## src/rtl/syst_fir_chain.sv

```systemverilog
// N-tap systolic MAC chain: y[n] = sum w[k]*x[n-k] with serially loaded coefficients,
// sample back-pressure, round-half-up shift and output saturation.
module syst_fir_chain #(
  parameter int N_TAPS    = 4,
  parameter int X_WIDTH   = 16,
  parameter int W_WIDTH   = 16,
  parameter int OUT_WIDTH = 16,
  parameter int SHIFT     = 0
) (
  input  logic                        clk,
  input  logic                        rstn,
  input  logic                        enable,
  input  logic                        w_load_i,
  input  logic signed [W_WIDTH-1:0]   w_i,
  input  logic signed [X_WIDTH-1:0]   x_i,
  input  logic                        x_valid_i,
  output logic                        x_ready_o,
  output logic signed [OUT_WIDTH-1:0] y_o,
  output logic                        y_valid_o,
  output logic                        sat_o,
  output logic                        coef_ok_o
);

  localparam int PW        = X_WIDTH + W_WIDTH;
  localparam int ACC_WIDTH = PW + $clog2(N_TAPS);
  localparam int RW        = ACC_WIDTH + 1;
  localparam int CW        = $clog2(N_TAPS + 1);
  localparam longint OMAX_L = (longint'(1) <<< (OUT_WIDTH - 1)) - 1;
  localparam logic signed [RW-1:0] OMAX = RW'(OMAX_L);
  localparam logic signed [RW-1:0] OMIN = RW'(-OMAX_L - 1);

  typedef enum logic [1:0] {EMPTY, LOAD, RUN} state_t;

  state_t          state_q, state_d;
  logic [CW-1:0]   cnt_q, cnt_d;
  logic            coef_ok_q, coef_ok_d;
  logic            shift_w, flush, accept;
  logic [1:0]      vld_q;
  logic            y_valid_q, sat_q, sat_d;
  logic signed [OUT_WIDTH-1:0] y_q, y_d;
  logic signed [PW-1:0]        prod_out [N_TAPS];
  logic signed [RW-1:0]        sum_d, r_d;

  always_comb begin
    state_d   = state_q;
    cnt_d     = cnt_q;
    coef_ok_d = coef_ok_q;
    shift_w   = 1'b0;
    flush     = 1'b0;
    case (state_q)
      EMPTY: if (w_load_i) begin
        state_d = LOAD;
        cnt_d   = CW'(1);
        shift_w = 1'b1;
      end
      LOAD: if (w_load_i) begin
        shift_w = 1'b1;
        if (cnt_q == CW'(N_TAPS - 1)) begin
          state_d   = RUN;
          cnt_d     = CW'(N_TAPS);
          coef_ok_d = 1'b1;
        end else begin
          cnt_d = cnt_q + CW'(1);
        end
      end
      RUN: if (w_load_i) begin
        // Reload restarts the coefficient set and drops everything in flight.
        state_d   = LOAD;
        cnt_d     = CW'(1);
        coef_ok_d = 1'b0;
        shift_w   = 1'b1;
        flush     = 1'b1;
      end
      default: state_d = EMPTY;
    endcase
  end

  assign x_ready_o = enable & ~w_load_i & (state_q == RUN);
  assign accept    = x_ready_o & x_valid_i;

  genvar gi;
  generate
    for (gi = 0; gi < N_TAPS; gi++) begin : g_pe
      logic signed [W_WIDTH-1:0] w_q, w_in;
      logic signed [X_WIDTH-1:0] x_q, x_in;
      logic signed [PW-1:0]      prod_q;

      if (gi == 0) begin : g_head
        assign w_in = w_i;
        assign x_in = x_i;
      end else begin : g_link
        assign w_in = g_pe[gi-1].w_q;
        assign x_in = g_pe[gi-1].x_q;
      end

      always_ff @(posedge clk) begin
        if (!rstn) begin
          w_q    <= '0;
          x_q    <= '0;
          prod_q <= '0;
        end else if (enable) begin
          if (shift_w) w_q <= w_in;
          if (flush) x_q <= '0;
          else if (accept) x_q <= x_in;
          prod_q <= PW'(w_q) * PW'(x_q);
        end
      end

      assign prod_out[gi] = prod_q;
    end
  endgenerate

  always_comb begin
    sum_d = '0;
    for (int k = 0; k < N_TAPS; k++) sum_d = sum_d + RW'(prod_out[k]);
  end

  generate
    if (SHIFT > 0) begin : g_round
      localparam logic signed [RW-1:0] HALF = RW'(1) <<< (SHIFT - 1);
      assign r_d = (sum_d + HALF) >>> SHIFT;
    end else begin : g_noround
      assign r_d = sum_d;
    end
  endgenerate

  always_comb begin
    y_d   = r_d[OUT_WIDTH-1:0];
    sat_d = 1'b0;
    if (r_d > OMAX) begin
      y_d   = OMAX[OUT_WIDTH-1:0];
      sat_d = 1'b1;
    end else if (r_d < OMIN) begin
      y_d   = OMIN[OUT_WIDTH-1:0];
      sat_d = 1'b1;
    end
  end

  always_ff @(posedge clk) begin
    if (!rstn) begin
      state_q   <= EMPTY;
      cnt_q     <= '0;
      coef_ok_q <= 1'b0;
      vld_q     <= '0;
      y_valid_q <= 1'b0;
      y_q       <= '0;
      sat_q     <= 1'b0;
    end else if (enable) begin
      state_q   <= state_d;
      cnt_q     <= cnt_d;
      coef_ok_q <= coef_ok_d;
      if (flush) begin
        vld_q     <= '0;
        y_valid_q <= 1'b0;
      end else begin
        vld_q     <= {vld_q[0], accept};
        y_valid_q <= vld_q[1];
        if (vld_q[1]) begin
          y_q   <= y_d;
          sat_q <= sat_d;
        end
      end
    end
  end

  assign y_o       = y_q;
  assign y_valid_o = y_valid_q;
  assign sat_o     = sat_q;
  assign coef_ok_o = coef_ok_q;

endmodule

```

## config.mk

```make
export PLATFORM = ihp-sg13g2
export DESIGN_NAME = syst_fir_chain
export DESIGN_NICKNAME = d
export VERILOG_FILES = /design/src/rtl/syst_fir_chain.sv
export SDC_FILE = /design/constraint.sdc
export NUM_CORES = 2
export LEC_CHECK = 0
export BUFFER_PORTS_ARGS = -buffer_cell sg13g2_buf_2
export CORE_MARGIN = 35
export CORE_UTILIZATION = 60
export DETAILED_ROUTE_END_ITERATION = 12
export GPL_ROUTABILITY_DRIVEN = 1
export PLACE_DENSITY = 0.76
export SYNTH_ARGS = -nofsm -noshare
export SYNTH_HDL_FRONTEND = slang
export SYNTH_SLANG_ARGS = --single-unit
```

## constraint.sdc

```tcl
create_clock -name clk -period 5.9 [get_ports clk]
set_input_delay 0.295 -clock clk [delete_from_list [all_inputs] [get_ports clk]]
set_output_delay 0.295 -clock clk [all_outputs]
set_load 0.01 [all_outputs]
```

# Yosys cells after proc, flatten, opt, wreduce, memory -nomap -nowiden
# Index checks and enable logic that the tools add are counted.
# Widths: inputs -> output; s select.
dict set report word_totals {
  reg_bits 282
  latchBits 0
  ram_bits 0
  romBits 0
  input_bits 37
  wordCells 82
  n_memories 0
}
dict set report classes {
  add_sub_neg 4
  mul 4
  div 0
  order_cmp 2
  n_eq_ne 7
  shifts 0
  muxes 29
  bitwise 5
  reduce_logical 12
}
# op count
set ops {}
lappend ops {{$mux 16} 10}
lappend ops {{$mul 16x16->32} 4}
lappend ops {{$add 34x32->35} 1}
lappend ops {{$gt 35x16->1 const B} 1}
lappend ops {{$lt 35x16->1 const B} 1}
lappend ops {{$add 33x32->34} 1}
lappend ops {{$add 32x32->33} 1}
lappend ops {{$mux 1} 9}
lappend ops {{$mux 3} 3}
lappend ops {{$mux 2} 4}
lappend ops {{$reduce_and 4->1} 2}
lappend ops {{$ne 2x2->1 const B} 3}
lappend ops {{$pmux 3 s2} 1}
lappend ops {{$reduce_bool 2->1} 3}
lappend ops {{$reduce_and 5->1} 1}
lappend ops {{$pmux 2 s2} 1}
lappend ops {{$reduce_and 2->1} 2}
lappend ops {{$add 3x1->3 const B} 1}
lappend ops {{$and 1x1->1} 3}
lappend ops {{$eq 3x2->1 const B} 1}
lappend ops {{$reduce_and 3->1} 1}
lappend ops {{$reduce_or 3->1} 1}
lappend ops {{$eq 2x1->1 const B} 1}
lappend ops {{$eq 2x2->1 const B} 1}
lappend ops {{5 further kinds} 6}

# Longest topological paths before layout
dict set report depth {
  word_depth 6
  mapped_depth 47
  depth_no_buf 35
}

# Least setup slack after synthesis
# No wires, ideal clock.
dict set report synth_path {
  kind {register -> register}
  startpoint {register g_pe[1].x_q[5]}
  endpoint {register g_pe[1].prod_q[31]}
  setup_time_ns 0.124
  arrival_time_ns 4.567
  required_ns 5.776
  setup_slack_ns 1.209
  stages_incl_launch_ff 47
  path_buffers 11
  period_less_slack_ns 4.691
  cell_sequence {dfrbpq_1 buf_4 buf_8 nand2_2 xnor2_1 xnor2_1 xnor2_1 xor2_1 buf_4 mux2_1 or4_1 buf_1 a21o_1 buf_2 and4_1 buf_1 nor2_2 nand3_1 [11 not listed] o21ai_1 a21o_2 buf_8 a22oi_1 nor3_2 a21o_1 a22oi_1 o21ai_1 a21oi_2 o21ai_1 a21oi_1 or2_1 a21oi_2 o21ai_1 a221oi_1 o21ai_1 a21o_2 a21oi_2}
}
dict set report synth_via {
  elab_chain_len 1
}
# element line_no
set synth_lines {}
lappend synth_lines {{from (decl)} 85} ;# logic signed [X_WIDTH-1:0] x_q, x_in;
lappend synth_lines {{from (signal assigned)} 104} ;# else if (accept) x_q <= x_in;
lappend synth_lines {{$mul 16x16->32} 105} ;# prod_q <= PW'(w_q) * PW'(x_q);
lappend synth_lines {{to (signal assigned)} 105}
lappend synth_lines {{to (decl)} 86} ;# logic signed [PW-1:0] prod_q;
# No other way between the ends.
# A chain may end at the register's enable or synchronous reset.

# Worst setup path after layout
dict set report layout_path {
  startpoint {register g_pe[3].x_q[1]}
  endpoint {register g_pe[3].prod_q[31]}
}
dict set report layout_via {
  elab_chain_len 1
}
# element line_no
set layout_lines {}
lappend layout_lines {{from (decl)} 85}
lappend layout_lines {{from (signal assigned)} 104}
lappend layout_lines {{$mul 16x16->32} 105}
lappend layout_lines {{to (signal assigned)} 105}
lappend layout_lines {{to (decl)} 86}
# No other way between the ends.

==> results.yml <==
cts:
  cts_hold_buf: 0
  root_buffer: "buf_16"
  cts_buffer_depth: 3
  path_clk_slew_ns: 0.03
  insertion_delay_ns: 0.29
  cts_buffers: 45
  cts_tree: "built"
  cts-htree-levels: 3
  clock-sinks: 282
layout:
  fillers: 11450
  multi_input_comb_area_mm2: 0.0934
  ff_latch_area_mm2: 0.0138
  nets: 10793
  final_common_cell: "nand2_1"
  drive_gt1_frac: 0.0183
  fin_util: 0.599
  area_growth_pct: -1.32
  final_cell_mix: "nand2_1 (1818), xnor2_1 (1817), o21ai_1 (1092), nor2_1 (993), a21oi_1 (744)"
sta:
  max_slew_margin: 0.691
  fin_crit_ns: 5.56
  clock_skew_ns: 0.0218
  fin_crit_sh: 0.943
  clock.fmax_mhz: 180
  setup_viol: 0
  drv_fanout: 0
  finalHoldViolCount: 0
  worst_pin_slew_ns: 0.775
  maxSlewViolCount: 0
  holdWs_ns: 0.198
synthesis:
  synth.mux.area_fraction: 0.0104
  yosysWarnings: 1
  synth-simple-area-share: 0.296
  ys_seq_area_frac: 0.115
  synth_area_per_cell_um2: 11.0
  synthCells: 10960
  synth_compound_area_frac: 0.185
  synthXorXnorAreaFrac: 0.287
  synth.distinct_cells: 39
  synth_comb_area_leader: "simple AND/OR/NAND/NOR gates"
  netlist_area_mm2: 0.120
  synthFlopType: "dfrbpq_1"
  yosys_register_bits: 282
job:
  maxCapViolCount: 0
run_status:
  status: "finished clean"
setup_path:
  worstSetupStartpoint: "g_pe[3].x_q[1]$_SDFFE_PN0P_"
  critical_path_class: "flip-flop to flip-flop"
  startpoint_type: "flip-flop"
  rr_worst_depth: 41
  cpPeakStageDelay_ns: 0.25
  r2r-end: "g_pe[3].prod_q[31]$_SDFFE_PN0P_"
  ff2ff_setup_slack_ns: 0.34
  reg2reg_from: "g_pe[3].x_q[1]$_SDFFE_PN0P_"
  slowest_stage: "buf_1"
  arrival_ns: 5.71
  end_kind: "flip-flop"
  cp_max_fo: 8
  worstPathRequired_ns: 6.05
  crit_path_end: "g_pe[3].prod_q[31]$_SDFFE_PN0P_"
  cp_common_cell: "o21ai_1"
power:
  pwr_density_cell_mw_per_mm2: 40.1
  ir_drop_uv: 8170
  p_leak_uw: 5.38
global_routing:
  overflow: 0
  antenna_found_initial: 0
  track_usage: 0.114
  grt_max_degree: 9
  grt_pass1_vias: 60481
  grt_pass1_wl_um: 384000
route:
  wire_per_inst_um: 22.9
  routed_via_density: 6.15
  drcViolationCount: 0
  dr.pass1.iters: 5
  num_vias: 66193
  finalWirelength_um: 247000
  antenna_left: 0
  drt-initial-drc-count: 4242
floorplan:
  core_mm2: 0.198
  core.rowCount: 117
  die_h_um: 517
  initial_core_util: 0.607
  ios: 57
  die_area_mm2: 0.268
  nWellTaps: 0
  die_w_um: 517
placed_design:
  hpwl_um: 209000
  routabilityCongestion: 0.482
  portBuffers: 56
worst_hold_path:
  min_path_type: "primary input to flip-flop"
## logic make-up (layout without fill, tap and decap cells)
kind of cell,count (synthesis),after routing
muxes,69,69
AOI/OAI and AO/OA,2287,2287
buffers and inverters,1535,1053
DFF,282,282
other,1,285
xor gates and xnor gates,2372,2372
and+or+nand+nor,4414,4414
## stage by stage
stage	instances	total power [uW]	cell area [um2]	worst slack, ns	setup TNS [ns]
4_1_cts	10710	4750	118000	0.159	0
2_1_floorplan	11241	2800	122000	1.21	0
6_report	10762	4750	118000	0.339	0
3_5_place_dp	10660	2870	116000	0.208	0
5_1_grt	10759	4860	118000	-0.0915	-0.318
3_3_place_gp	10660	2860	116000	0.449	0
## power by group
| part | switching (uW) | internal [uW] | total, uW |
|---|---|---|---|
| registers | 18.4 | 2610 | 2630 |
| clock network | 664 | 1230 | 1900 |
| logic | 156 | 64.1 | 222 |
| total | 838 | 3910 | 4750 |
## registers in the layout, indices dropped and copies added (netlist names)
| signal | cells |
|---|---|
| g_pe.w_q | 64 |
| y_valid_o | 1 |
| state_q | 2 |
| cnt_q | 3 |
| coef_ok_o | 1 |
| g_pe.x_q | 64 |
| sat_o | 1 |
| y_o | 16 |
| vld_q | 2 |
| g_pe.prod_q | 128 |
## how the worst min path moves through the flow
stage / endpoint / start / slack (ns) / depth (start not counted)
after floorplan: vld_q[1]$_SDFFE_PN0P_ / vld_q[1]$_SDFFE_PN0P_ / 0.29 / 2
after global placement: vld_q[1]$_SDFFE_PN0P_ / vld_q[0]$_SDFFE_PN0P_ / 0.29 / 2
after detailed placement: y_o[15]$_SDFFE_PN0P_ / y_o[15]$_SDFFE_PN0P_ / 0.30 / 2
after CTS: g_pe[0].x_q[8]$_SDFFE_PN0P_ / x_i[8] / 0.13 / 3
after global routing: g_pe[0].x_q[8]$_SDFFE_PN0P_ / x_i[8] / 0.09 / 3
final: g_pe[0].x_q[3]$_SDFFE_PN0P_ / x_i[3] / 0.20 / 3
## Yosys cell counts, drive strengths merged, types with 15 or more instances
library cell | n | area [um2]
a21oi | 759 | 6960
dfrbpq | 282 | 13800
or2 | 327 | 2970
and2 | 380 | 3450
nand2b | 248 | 2250
nor2b | 231 | 2100
nand3b | 33 | 419
or3 | 15 | 191
nand2 | 1836 | 13400
inv | 307 | 1680
nand3 | 131 | 1190
xor2 | 555 | 8060
a221oi | 65 | 943
buf | 1226 | 11100
nand4 | 47 | 512
xnor2 | 1817 | 26400
o21ai | 1092 | 9910
a22oi | 194 | 2100
nor2 | 1006 | 7340
a21o | 177 | 2250
nor3 | 106 | 1010
mux2 | 69 | 1250
and3 | 28 | 356
## cell type report
cell class / count / share of cell area
Antenna cell: 3 / 0.000138
Clock buffer: 50 / 0.0192
Inverter: 307 / 0.0142
Multi-Input combinational cell: 9142 / 0.789
Sequential cell: 282 / 0.117
Tie cell: 282 / 0.0173
Timing Repair Buffer: 696 / 0.0440
## worst max-delay path: cells and delay by family (launching register included)
family                 cells  cell delay, ns
flip-flops                 1            0.23
XOR/XNOR                   4            0.65
buffers and inverters      6            0.94
AND/OR/NAND/NOR            9            0.92
AO/OA/AOI/OAI             22            2.70
## routing by layer
layer	vias up	wire, um	track usage
Metal1	34313	-	-
Metal2	29410	129000	0.292
Metal3	2463	101000	0.171
Metal4	7	16700	0.00485
Metal5	-	35	0
## repair_timing
item,CTS,global route
gates resized for setup,0,9
endpoints found under the setup margin,0,30
setup buffers,0,49
(Power assumes the default switching activity.)
